## src/rtl/game_round_controller.sv

```systemverilog
// Round sequencer for the two-player shooting game.
// Owns the round state machine, both health counters, the countdown digit
// and the per-frame datapath update strobe. Single clock domain (game_clk).
module game_round_controller #(
  parameter int MAX_HEALTH      = 2,
  parameter int COUNT_FRAMES    = 60,
  parameter int FREEZE_FRAMES   = 20,
  parameter int WIN_HOLD_FRAMES = 120
) (
  input  logic       game_clk,
  input  logic       reset,
  input  logic       frame_tick_i,
  input  logic       start_i,
  input  logic       hit_p1_i,
  input  logic       hit_p2_i,
  output logic [2:0] state_o,
  output logic       run_en_o,
  output logic       load_pos_o,
  output logic [1:0] countdown_o,
  output logic [1:0] p1_health_o,
  output logic [1:0] p2_health_o
);

  typedef enum logic [2:0] {
    MENU      = 3'd0,
    COUNTDOWN = 3'd1,
    RUNNING   = 3'd2,
    FREEZE    = 3'd3,
    WIN_P1    = 3'd4,
    WIN_P2    = 3'd5,
    DRAW      = 3'd6
  } state_t;

  localparam logic [6:0] CNT_MAX     = 7'd127;
  localparam logic [6:0] COUNT_LAST  = 7'(COUNT_FRAMES - 1);
  localparam logic [6:0] FREEZE_LAST = 7'(FREEZE_FRAMES - 1);
  localparam logic [6:0] WIN_HOLD    = 7'(WIN_HOLD_FRAMES);
  localparam logic [1:0] HEALTH_FULL = 2'(MAX_HEALTH);

  state_t     state_q, state_d;
  logic [6:0] frameCnt_q, frameCnt_d;
  logic [1:0] countdown_q, countdown_d;
  logic [1:0] p1Health_q, p1Health_d;
  logic [1:0] p2Health_q, p2Health_d;
  logic       runEn_q, runEn_d;
  logic       loadPos_q, loadPos_d;
  logic       start_q;

  logic       press;
  logic [6:0] cntInc;
  logic [1:0] p1Dec;
  logic [1:0] p2Dec;

  assign press  = start_i & ~start_q;
  assign cntInc = (frameCnt_q == CNT_MAX) ? frameCnt_q : frameCnt_q + 7'd1;
  assign p1Dec  = (hit_p1_i && p1Health_q != 2'd0) ? p1Health_q - 2'd1 : p1Health_q;
  assign p2Dec  = (hit_p2_i && p2Health_q != 2'd0) ? p2Health_q - 2'd1 : p2Health_q;

  // Next-state decode: round transitions, health updates and frame counting.
  always_comb begin
    state_d     = state_q;
    frameCnt_d  = frame_tick_i ? cntInc : frameCnt_q;
    countdown_d = countdown_q;
    p1Health_d  = p1Health_q;
    p2Health_d  = p2Health_q;
    runEn_d     = (state_q == RUNNING) && frame_tick_i;
    loadPos_d   = 1'b0;
    case (state_q)
      MENU: begin
        if (press) begin
          state_d     = COUNTDOWN;
          frameCnt_d  = 7'd0;
          countdown_d = 2'd3;
          p1Health_d  = HEALTH_FULL;
          p2Health_d  = HEALTH_FULL;
          loadPos_d   = 1'b1;
        end
      end
      COUNTDOWN: begin
        // The counter restarts at each digit step because it cannot hold a full 3-step count.
        if (frame_tick_i && frameCnt_q == COUNT_LAST) begin
          frameCnt_d = 7'd0;
          if (countdown_q <= 2'd1) begin
            state_d     = RUNNING;
            countdown_d = 2'd0;
          end else begin
            countdown_d = countdown_q - 2'd1;
          end
        end
      end
      RUNNING: begin
        if (hit_p1_i || hit_p2_i) begin
          p1Health_d = p1Dec;
          p2Health_d = p2Dec;
          frameCnt_d = 7'd0;
          if (p1Dec == 2'd0 && p2Dec == 2'd0) begin
            state_d = DRAW;
          end else if (p1Dec == 2'd0) begin
            state_d = WIN_P2;
          end else if (p2Dec == 2'd0) begin
            state_d = WIN_P1;
          end else begin
            state_d = FREEZE;
          end
        end
      end
      FREEZE: begin
        if (frame_tick_i && frameCnt_q == FREEZE_LAST) begin
          state_d    = RUNNING;
          frameCnt_d = 7'd0;
        end
      end
      WIN_P1, WIN_P2, DRAW: begin
        // Presses before the hold time has elapsed are simply dropped.
        if (press && frameCnt_q >= WIN_HOLD) begin
          state_d    = MENU;
          frameCnt_d = 7'd0;
        end
      end
      default: begin
        state_d     = MENU;
        frameCnt_d  = 7'd0;
        countdown_d = 2'd0;
      end
    endcase
  end

  // State and output registers; start_q resets high so a held button is not a press.
  always_ff @(posedge game_clk or posedge reset) begin
    if (reset) begin
      state_q     <= MENU;
      frameCnt_q  <= 7'd0;
      countdown_q <= 2'd0;
      p1Health_q  <= HEALTH_FULL;
      p2Health_q  <= HEALTH_FULL;
      runEn_q     <= 1'b0;
      loadPos_q   <= 1'b0;
      start_q     <= 1'b1;
    end else begin
      state_q     <= state_d;
      frameCnt_q  <= frameCnt_d;
      countdown_q <= countdown_d;
      p1Health_q  <= p1Health_d;
      p2Health_q  <= p2Health_d;
      runEn_q     <= runEn_d;
      loadPos_q   <= loadPos_d;
      start_q     <= start_i;
    end
  end

  assign state_o     = state_q;
  assign run_en_o    = runEn_q;
  assign load_pos_o  = loadPos_q;
  assign countdown_o = countdown_q;
  assign p1_health_o = p1Health_q;
  assign p2_health_o = p2Health_q;

endmodule

```

## config.mk

```make
export PLATFORM = asap7
export DESIGN_NAME = game_round_controller
export DESIGN_NICKNAME = d
export VERILOG_FILES = /design/src/rtl/game_round_controller.sv
export SDC_FILE = /design/constraint.sdc
export NUM_CORES = 1
export LEC_CHECK = 0
export ABC_CLOCK_PERIOD_IN_PS = 190
export CORE_ASPECT_RATIO = 0.7
export CORE_MARGIN = 1
export CORE_UTILIZATION = 50
export CORNER = BC
export CTS_BUF_LIST = BUFx4_ASAP7_75t_R BUFx8_ASAP7_75t_R BUFx16f_ASAP7_75t_R
export CTS_CLUSTER_DIAMETER = 15
export CTS_CLUSTER_SIZE = 12
export DETAILED_ROUTE_END_ITERATION = 8
export DONT_BUFFER_PORTS = 1
export PLACE_DENSITY_LB_ADDON = 0.12
export REMOVE_ABC_BUFFERS = 1
export SLEW_MARGIN = 20
export SYNTH_ARGS = -nofsm -noshare
export SYNTH_HDL_FRONTEND = slang
export SYNTH_SLANG_ARGS = --single-unit
export TNS_END_PERCENT = 20
```

## constraint.sdc

```tcl
# times in ps, capacitances in fF
create_clock -name game_clk -period 190 [get_ports game_clk]
set_input_delay 28.5 -clock game_clk [delete_from_list [all_inputs] [get_ports game_clk]]
set_output_delay 28.5 -clock game_clk [all_outputs]
set_load 2 [all_outputs]
```

==> results of run 1 <==
## metrics by stage
step                total power [mW]  instance area (um2)  TNS (ps)  cells  hold slack (ps)
finish                        0.8324                22.80    -5.577    224            1.600
floorplan                     0.5493                17.76    -43.29    144            18.53
global placement              0.6979                21.46    -1.937    209            18.65
global route                  0.8611                22.80    -36.33    224           0.4966
detailed placement            0.7050                21.46    -24.00    209            18.65
CTS                           0.8192                22.66    -2.109    223           0.9877
## sequential cells by signal, summed over array words and instances (netlist names)
register and flops:
p1_health_o 2, start_q 1, frameCnt_q 7, p2_health_o 2, load_pos_o 1, countdown_o 2, state_o 3, run_en_o 1
## power breakdown
part / switching, mW / leakage, nW / internal, mW
Sequential: 0.0520 / 2.08 / 0.191
Combinational: 0.217 / 10.8 / 0.276
Clock: 0.0457 / 0.304 / 0.0503
## kinds of logic (layout without fill, tap and decap cells)
family	count (synthesis)	after routing	synth area share (%)
xor gates and xnor gates	2	2	1.812
other	1	19	0.2471
and+or+nand+nor	45	45	23.97
DFF	19	19	40.69
buffers and inverters	28	66	9.638
AOI/OAI and AO/OA	37	37	23.64
## worst max path at each step
stage,to,from,slack (ps)
final,state_o[1],frameCnt_q[6],-2
after CTS,state_o[2],frameCnt_q[6],-2
after global placement,state_o[2],frameCnt_q[6],-2
after global routing,state_o[2],frameCnt_q[1],-8
after floorplan,frameCnt_q[1],frameCnt_q[6],-11
after detailed placement,state_o[2],state_o[2],-7
## metal layers
layer | vias to the layer above | wire length [um] | part of all wire [%] | GRT usage [%]
M7 | - | 0 | 0 | 0
M6 | 0 | 0 | 0 | 0
M5 | 0 | 9 | 2.5 | 1.429
M4 | 14 | 37 | 10 | 2.767
M3 | 91 | 162 | 46 | 14.54
M2 | 755 | 146 | 41 | 19.07
M1 | 544 | - | - | -
## cell type report
| type | instances | area [um2] |
|---|---|---|
| Fill cell | 185 | 11.58 |
| Multi-Input combinational cell | 84 | 8.763 |
| Sequential cell | 19 | 7.203 |
| Timing Repair Buffer | 40 | 3.572 |
| Tap cell | 36 | 1.050 |
| Inverter | 22 | 0.9769 |
| Tie cell | 19 | 0.8311 |
| Clock buffer | 4 | 0.4082 |
## worst min-delay path, stage by stage
cell and delay [ps]:
INVx1 4, OR5x1 15, OAI21x1 5
## layout by cell type (no fill, tap or decap), types with 2 or more instances in the layout
cell type,count
OA211x2,7
BUFx3,30
AND3x1,5
AND5x1,3
OAI21x1,9
AND2x2,8
TIEHIx1,19
BUFx2,7
NAND2x1,9
DFFASRHQNx1,19
AO221x1,2
NOR2x1,4
OR3x1,3
INVx1,21
OR4x1,4
OA21x2,7
OR2x2,3
BUFx6f,3
AO21x1,9
BUFx4,4
## what timing repair did
item / in CTS / in global routing
hold endpoints to repair: 14 / 0
setup endpoints to repair: 7 / 7
pin swaps: 3 / 4
hold buffers: 7 / 0
setup buffers: 3 / 1
gates resized for setup: 1 / 1
gates cloned: 0 / 0
==> qor.yml, run 1 <==
status: "complete, but fails checks"
violations: "negative setup slack"
clock_path_buffers: 2
grt_overflow_total: 0
cp_num_cells: 6
crit_family: "simple AND/OR/NAND/NOR gates"
slew_violations: 0
relSlewSlack_pct: 72.07
reg2regPathDepth: 6
synth_seq_cells: 19
drv_cap: 0
finalHoldViolCount: 0
fin_crit_ps: 192.3
synth_warnings: 1
grtUsageTotal_pct: 7.691
design.core.area_um2: 34.38
irDropWorstVdd_mv: 7.903
io_pins: 17
path_class: "flop to flop"
cts_buffers: 3
place_ws_ps: -6.582
crit_chain: "OR4x1 > BUFx3 > INVx1 > AO221x1 > AND5x1 > AO21x1"
synth_top_area_share_pct: 40.69
syn-instance-count: 132
grt_pass1_vias: 1336
synth-main-ff-cell: "DFFASRHQNx1"
setup_viol: 3
grt_pass1_wl_um: 613
placementRows: 18
worst_slack_ps: -2.274
min_path_type: "input pin to flop"
max_freq_mhz: 5201
power_density_mw_per_mm2: 36500
synthToLayoutAreaGrowth_pct: 28.83
yosysMostFrequentCell: "INVx1"
worstHoldPathCells: 3
r2r_setup_slack_ps: -2
start_util_pct: 51.48
fin_worst_skew_ps: 1.632
h-tree-depth: 1
dieHeight_um: 6.978
port_buffers: 0
cpPeakStageDelay_ps: 55
arrival_ps: 219
drc: 0
die_x_um: 9.111
diodes: 0
dieArea_um2: 63.58
ys_types: 29
gp_congestion: 0.5151
worst_hold_path.endpoint: "p2_health_o[0]"
vias_per_cell: 6.268
first_pass_iters: 4
endpoint_kind: "flop"
dpl.hpwl_um: 280
hp-start: "hit_p2_i"
crit_path_top_delay_cell: "DFFASRHQNx1"
clock_sinks: 19
final_util_pct: 66.33
layout-drive-gt1-share_pct: 40.96
nNetsFinal: 195
crit_required_ps: 217
path_buf_inv: 2
wire_per_inst_um: 1.585
netlist_top_cells_area: "DFFASRHQNx1 (41%), OAI21x1 (5.9%), INVx1 (5.2%)"
grt_max_degree: 14
synth_common_cells: "INVx1 (21), DFFASRHQNx1 (19), AO21x1 (9), NAND2x1 (9), OAI21x1 (9)"
async_reset_ff_share_pct: 100.0
worst_r2r_endpoint: "state_o[1]"
yosysTopAreaCell: "DFFASRHQNx1"
drt_iter0_drc: 37
worstSkewPairLatency_ps: 38
routed_wl_um: 355
worstReg2RegStart: "frameCnt_q[6]"
start_kind: "flop"
antenna_left: 0
synth_area_um2: 17.70
grt_setup_unrepaired: "true"
vias: 1404
clkTransAtPathRegs_ps: 16
cts-root-buf: "BUFx4"
cp_max_fo: 4
worstMarginPinSlew_ps: 89.37
ys_seq_area_share_pct: 40.69
leakage_nw: 13.17
min_period_over_period_pct: 101.2
tritoncts: "built"
synth_area_per_cell_um2: 0.1341
(Power assumes the default switching activity.)
==> run 2: changes to the inputs <==
Settings changed: PLACE_DENSITY set to 0.68, PLACE_DENSITY_LB_ADDON 0.12 to unset.
==> run 2 against run 1 <==
Against the previous run:
- the flow still finishes with violations (negative setup slack)
- critical path depth shrank 1
- final area fell by 0.38%
- non-clock buffer count is 1 lower
- first-iteration DRC count decreased by 51%
- clock-buffer cell count is the same
- critical endpoint is now state_o[2]
- critical path type unchanged
- combinational power fell by 3%
- clock power is essentially flat
- global-route usage down 0.59 points
- via count fell by 1.3%
- clock skew is 0.12 ps lower
==> qor.yml, run 2 (same netlist as run 1, synthesis figures left out) <==
layout-drive-gt1-share_pct: 40.64  # -0.32 points
fin_worst_skew_ps: 1.511  # -0.1207 ps
die_x_um: 9.111  # unchanged
diodes: 0  # unchanged
regArea_um2: 7.203  # unchanged
final_area_um2: 22.72  # -0.38%
final_util_pct: 66.07  # -0.25 points
grtUsageTotal_pct: 7.099  # -0.59 points
start_util_pct: 51.48  # unchanged
hold_ws_ps: 1.067  # -0.5331 ps
wl_m2_um: 139  # -4.8%
irDropWorstVdd_mv: 8.386  # +6.1%
first_pass_iters: 3  # -1
top_register: "frameCnt_q"
violations: "negative setup slack"
status: "complete, but fails checks"
dieArea_um2: 63.58  # unchanged
cpPeakStageDelay_ps: 56  # about the same
dpl_cell_area_um2: 21.46  # unchanged
wl_m3_um: 156  # -3.7%
gp_congestion: 0.5079  # -1.4%
power.total_mw: 0.8161  # -2.0%
synthToLayoutAreaGrowth_pct: 28.34
fin_crit_ps: 191.1  # -1.175 ps
routed_wl_um: 347  # -2.3%
n_fill_cell: 196  # +5.9%
worstMarginPinSlew_ps: 93.13  # +3.758 ps
path_class: "flop to flop"
leakage_nw: 13.10  # -0.50%
clock_sinks: 19  # unchanged
final_common_cell: "BUFx3"
relSlewSlack_pct: 70.90  # -1.2 points
wire_per_inst_um: 1.556  # -1.8%
placementRows: 18  # unchanged
path_buf_inv: 1  # -1
tns_ps: -2.686  # +2.890 ps
design.core.area_um2: 34.38  # unchanged
arrival_ps: 217  # -2 ps
mostFrequentLayoutCells: "BUFx3 (29), INVx1 (21), DFFASRHQNx1 (19), TIEHIx1 (19)"
dieHeight_um: 6.978  # unchanged
clkTransAtPathRegs_ps: 16  # about the same
crit_required_ps: 216  # about the same
worstSkewPairLatency_ps: 38  # about the same
cp_max_fo: 8  # +4
cts-root-buf: "BUFx4"
crit_chain: "OR4x1 > OA211x2 > OR4x2 > BUFx6f > OAI21x1"
h-tree-depth: 1  # unchanged
clock_path_buffers: 2  # unchanged
drt_iter0_drc: 18  # -51%
m4_length_um: 42  # +14%
port_buffers: 0  # unchanged
grt_pass1_wl_um: 574  # -6.4%
grt_overflow_total: 0  # unchanged
vias_per_cell: 6.215  # -0.84%
vias: 1386  # -1.3%
grt_pass1_vias: 1274  # -4.6%
crit_path_top_delay_cell: "DFFASRHQNx1"
grt_setup_unrepaired: "true"
setup_viol: 3  # unchanged
slew_violations: 0  # unchanged
grt_max_degree: 15  # +1
drv_cap: 0  # unchanged
drc: 0  # unchanged
antenna_left: 0  # unchanged
largest_reg_flops: 7  # unchanged
multiInputGateArea_um2: 8.763  # unchanged
worst_slack_ps: -1.099  # +1.175 ps
nNetsFinal: 194  # -0.51%
min_path_type: "input pin to flop"
min_period_over_period_pct: 100.6  # -0.62 points
endpoint_kind: "flop"
crit_family: "simple AND/OR/NAND/NOR gates"
io_pins: 17  # unchanged
finalHoldViolCount: 0  # unchanged
power_density_mw_per_mm2: 35920  # -1.6%
tritoncts: "built"
dpl.hpwl_um: 279  # -0.36%
max_freq_mhz: 5233  # +0.61%
start_kind: "flop"
cts_buffers: 3  # unchanged
[run 2: cell count changes in the layout (fill, tap and decap cells not counted)]
| cell | previous run | this run |
|---|---|---|
| BUFx3 | 30 | 29 |
[run 2: per-stage QoR]
| step | instances | setup WS [ps] |
|---|---|---|
| floorplan | 144 | -11.26 |
| global placement | 209 | -3.746 |
| detailed placement | 209 | -4.757 |
| CTS | 221 | -0.08456 |
| global route | 223 | -5.529 |
| finish | 223 | -1.099 |
[run 2: final timing paths]
kind	from	end	slack (ps)	cells after the start
max	frameCnt_q[6]	state_o[2]	-1	5
min	hit_p2_i	p2_health_o[0]	1	3
max reg2reg	frameCnt_q[6]	state_o[2]	-1	5
min reg2reg	p1_health_o[1]	p1_health_o[1]	42	1
max in group asynchronous	reset	frameCnt_q[6]	129	3
min in group asynchronous	reset	countdown_o[0]	8	2
[run 2: timing repair]
action / in CTS / in global routing
endpoints found under the setup margin: 7 / 7
hold buffers: 7 / 0
hold endpoints to repair: 15 / 0
setup buffers: 1 / 2
resized for setup: 2 / 0
pin swaps: 4 / 3
[run 2: cell type report]
class | count | area share [%]
clock buffers | 4 | 1.797
inverters | 22 | 4.300
multi-input cells | 84 | 38.58
flip-flops and latches | 19 | 31.71
well taps | 36 | 4.621
tie cells | 19 | 3.659
repair buffers | 39 | 15.34
[run 2: routing by layer]
| layer | track usage, % | share of wire, % |
|---|---|---|
| M6 | 0 | 0 |
| M4 | 2.969 | 12 |
| M2 | 17.43 | 40 |
| M7 | 0 | 0 |
| M3 | 13.19 | 45 |
| M5 | 1.429 | 2.3 |
[run 2: worst reg2reg max path: cells and delay by family (launching register included)]
kind	cells	stage delay (ps)
AO/OA/AOI/OAI	2	31
buffers and inverters	1	18
flip-flops	1	56
AND/OR/NAND/NOR	2	74
[run 2: report_power, final]
part | leakage (nW) | internal [mW] | total (mW) | switching (mW)
Combinational | 10.7 | 0.265 | 0.480 | 0.215
Clock | 0.304 | 0.0503 | 0.0958 | 0.0455
Sequential | 2.08 | 0.191 | 0.240 | 0.0488
==> run 3: changes to the inputs <==
Settings changed: CORE_UTILIZATION 50 to 56, PLACE_DENSITY 0.68 to 0.75.
==> run 3 against run 2 <==
Against the previous run:
- the run still ends with negative setup slack unresolved
- clock power is 1% lower
- clock-buffer cell count stayed put
- routed wire length is 5.5% higher
- critical endpoint unchanged
==> qor.yml, run 3 (same netlist as run 1, synthesis figures left out) <==
status: "complete, but fails checks"
violations: "negative setup slack"
antenna_left: 0  # unchanged
io_pins: 17  # unchanged
leakage_nw: 12.82  # -2.2%
wl_m2_um: 131  # -5.8%
first_pass_iters: 3  # unchanged
crit_required_ps: 216  # about the same
drt_iter0_drc: 54  # +36
irDropWorstVdd_mv: 7.889  # -5.9%
path_buf_inv: 1  # unchanged
worstReg2RegStart: "frameCnt_q[6]"
routed_wl_um: 366  # +5.5%
worst_slack_ps: -0.3503  # +0.7486 ps
endpoint_kind: "flop"
reg2regPathDepth: 5  # unchanged
path_class: "flop to flop"
dpl.hpwl_um: 288  # +3.2%
grt_max_degree: 13  # -2
final_common_cell: "BUFx3"
dieHeight_um: 6.703  # -3.9%
design.core.area_um2: 30.49  # -11%
layout-drive-gt1-share_pct: 40.76  # +0.12 points
fin_crit_ps: 190.4  # -0.7486 ps
hp-start: "hit_p2_i"
slew_violations: 0  # unchanged
arrival_ps: 216  # about the same
r2r_setup_slack_ps: -0.4  # about the same
clock_sinks: 19  # unchanged
top_register: "frameCnt_q"
grt_pass1_vias: 1333  # +4.6%
crit_path_top_delay_cell: "DFFASRHQNx1"
crit_chain: "OR4x1 > OA211x2 > OR4x2 > BUFx6f > OAI21x1"
cts-root-buf: "BUFx4"
cpPeakStageDelay_ps: 55  # about the same
gp_congestion: 0.5188  # +2.1%
drc: 0  # unchanged
vias: 1445  # +4.3%
start_kind: "flop"
power_density_mw_per_mm2: 35840  # -0.24%
dpl_cell_area_um2: 21.08  # -1.8%
grt_setup_unrepaired: "true"
place_ws_ps: -8.215  # -3.457 ps
largest_reg_flops: 7  # unchanged
hold_ws_ps: 1.840  # +0.7732 ps
worst_hold_path.endpoint: "p2_health_o[1]"
grt_overflow_total: 0  # unchanged
worstHoldPathCells: 2  # -1
max_freq_mhz: 5253  # +0.39%
synthToLayoutAreaGrowth_pct: 26.36
min_period_over_period_pct: 100.2  # -0.39 points
min_path_type: "input pin to flop"
cts_buffers: 3  # unchanged
mostFrequentLayoutCells: "BUFx3 (27), INVx1 (19), DFFASRHQNx1 (19), TIEHIx1 (19)"
tritoncts: "built"
dieArea_um2: 58.44  # -8.1%
die_x_um: 8.719  # -4.3%
m4_length_um: 48  # +14%
worstSkewPairLatency_ps: 38  # about the same
clock_path_buffers: 2  # unchanged
cp_max_fo: 7  # -1
n_fill_cell: 164  # -16%
final_area_um2: 22.37  # -1.5%
worstMarginPinSlew_ps: 84.92  # -8.207 ps
cp_num_cells: 5  # unchanged
wl_m3_um: 174  # +12%
fin_worst_skew_ps: 1.919  # +0.4078 ps
drv_cap: 0  # unchanged
nNetsFinal: 191  # -1.5%
relSlewSlack_pct: 73.46  # +2.6 points
vias_per_cell: 6.628  # +6.6%
grtUsageTotal_pct: 8.476  # +1.4 points
placementRows: 17  # -1
clkTransAtPathRegs_ps: 16  # about the same
h-tree-depth: 1  # unchanged
setup_viol: 2  # -1
tns_ps: -0.6726  # +2.014 ps
start_util_pct: 58.06  # +6.6 points
grt_pass1_wl_um: 620  # +8.0%
diodes: 0  # unchanged
finalHoldViolCount: 0  # unchanged
wire_per_inst_um: 1.679  # +7.9%
worst_r2r_endpoint: "state_o[2]"
port_buffers: 0  # unchanged
crit_family: "simple AND/OR/NAND/NOR gates"
## run 3: timing repair
action | in CTS | in global routing
setup buffers | 3 | 0
hold buffers | 6 | 1
gates resized for setup | 2 | 2
pin swaps | 4 | 2
endpoints found under the setup margin | 8 | 9
hold endpoints to repair | 13 | 1
## run 3: final cells by class
type | count | area, um2 | share of cell area [%]
clock buffer | 4 | 0.4082 | 1.825
inverter | 22 | 1.006 | 4.498
multi-input combinational | 84 | 8.763 | 39.18
sequential | 19 | 7.203 | 32.20
tap | 34 | 0.9914 | 4.433
tie | 19 | 0.8311 | 3.716
timing repair buffer | 36 | 3.164 | 14.15
## run 3: worst max path at each step
stage / startpoint / end / slack [ps]
2_1_floorplan: frameCnt_q[6] / frameCnt_q[1] / -11
3_3_place_gp: state_o[2] / state_o[2] / -3
3_5_place_dp: state_o[2] / state_o[2] / -8
4_1_cts: frameCnt_q[6] / state_o[2] / -0.02
5_1_grt: frameCnt_q[6] / state_o[2] / -4
6_report: frameCnt_q[6] / state_o[2] / -0.4
## run 3: power by group
group	internal, mW	leakage [nW]	total, mW	switching [mW]
sequential	0.191	2.08	0.245	0.0535
clock	0.0503	0.304	0.0947	0.0444
combinational	0.250	10.4	0.462	0.212
## run 3: worst register-to-register path, delay by kind of cell (launching register included)
kind / cells / stage delay (ps)
compound gates: 2 / 32
buf+inv: 1 / 18
flops: 1 / 55
simple gates: 2 / 75
## run 3: stage by stage
step	std cells	utilization, %	total power, mW
after floorplan	144	-	0.5493
after global placement	204	69.15	0.6708
after detailed placement	204	69.15	0.6792
after CTS	217	73.03	0.7984
after global routing	218	73.36	0.8294
final	218	73.36	0.8016
## run 3: metal layers
metal	global-route usage [%]	share of wire [%]	vias to the layer above
M6	0	0	0
M4	2.801	13	15
M7	0	0	-
M1	-	-	536
M5	2.041	3.3	0
M2	19.12	36	768
M3	17.40	48	126
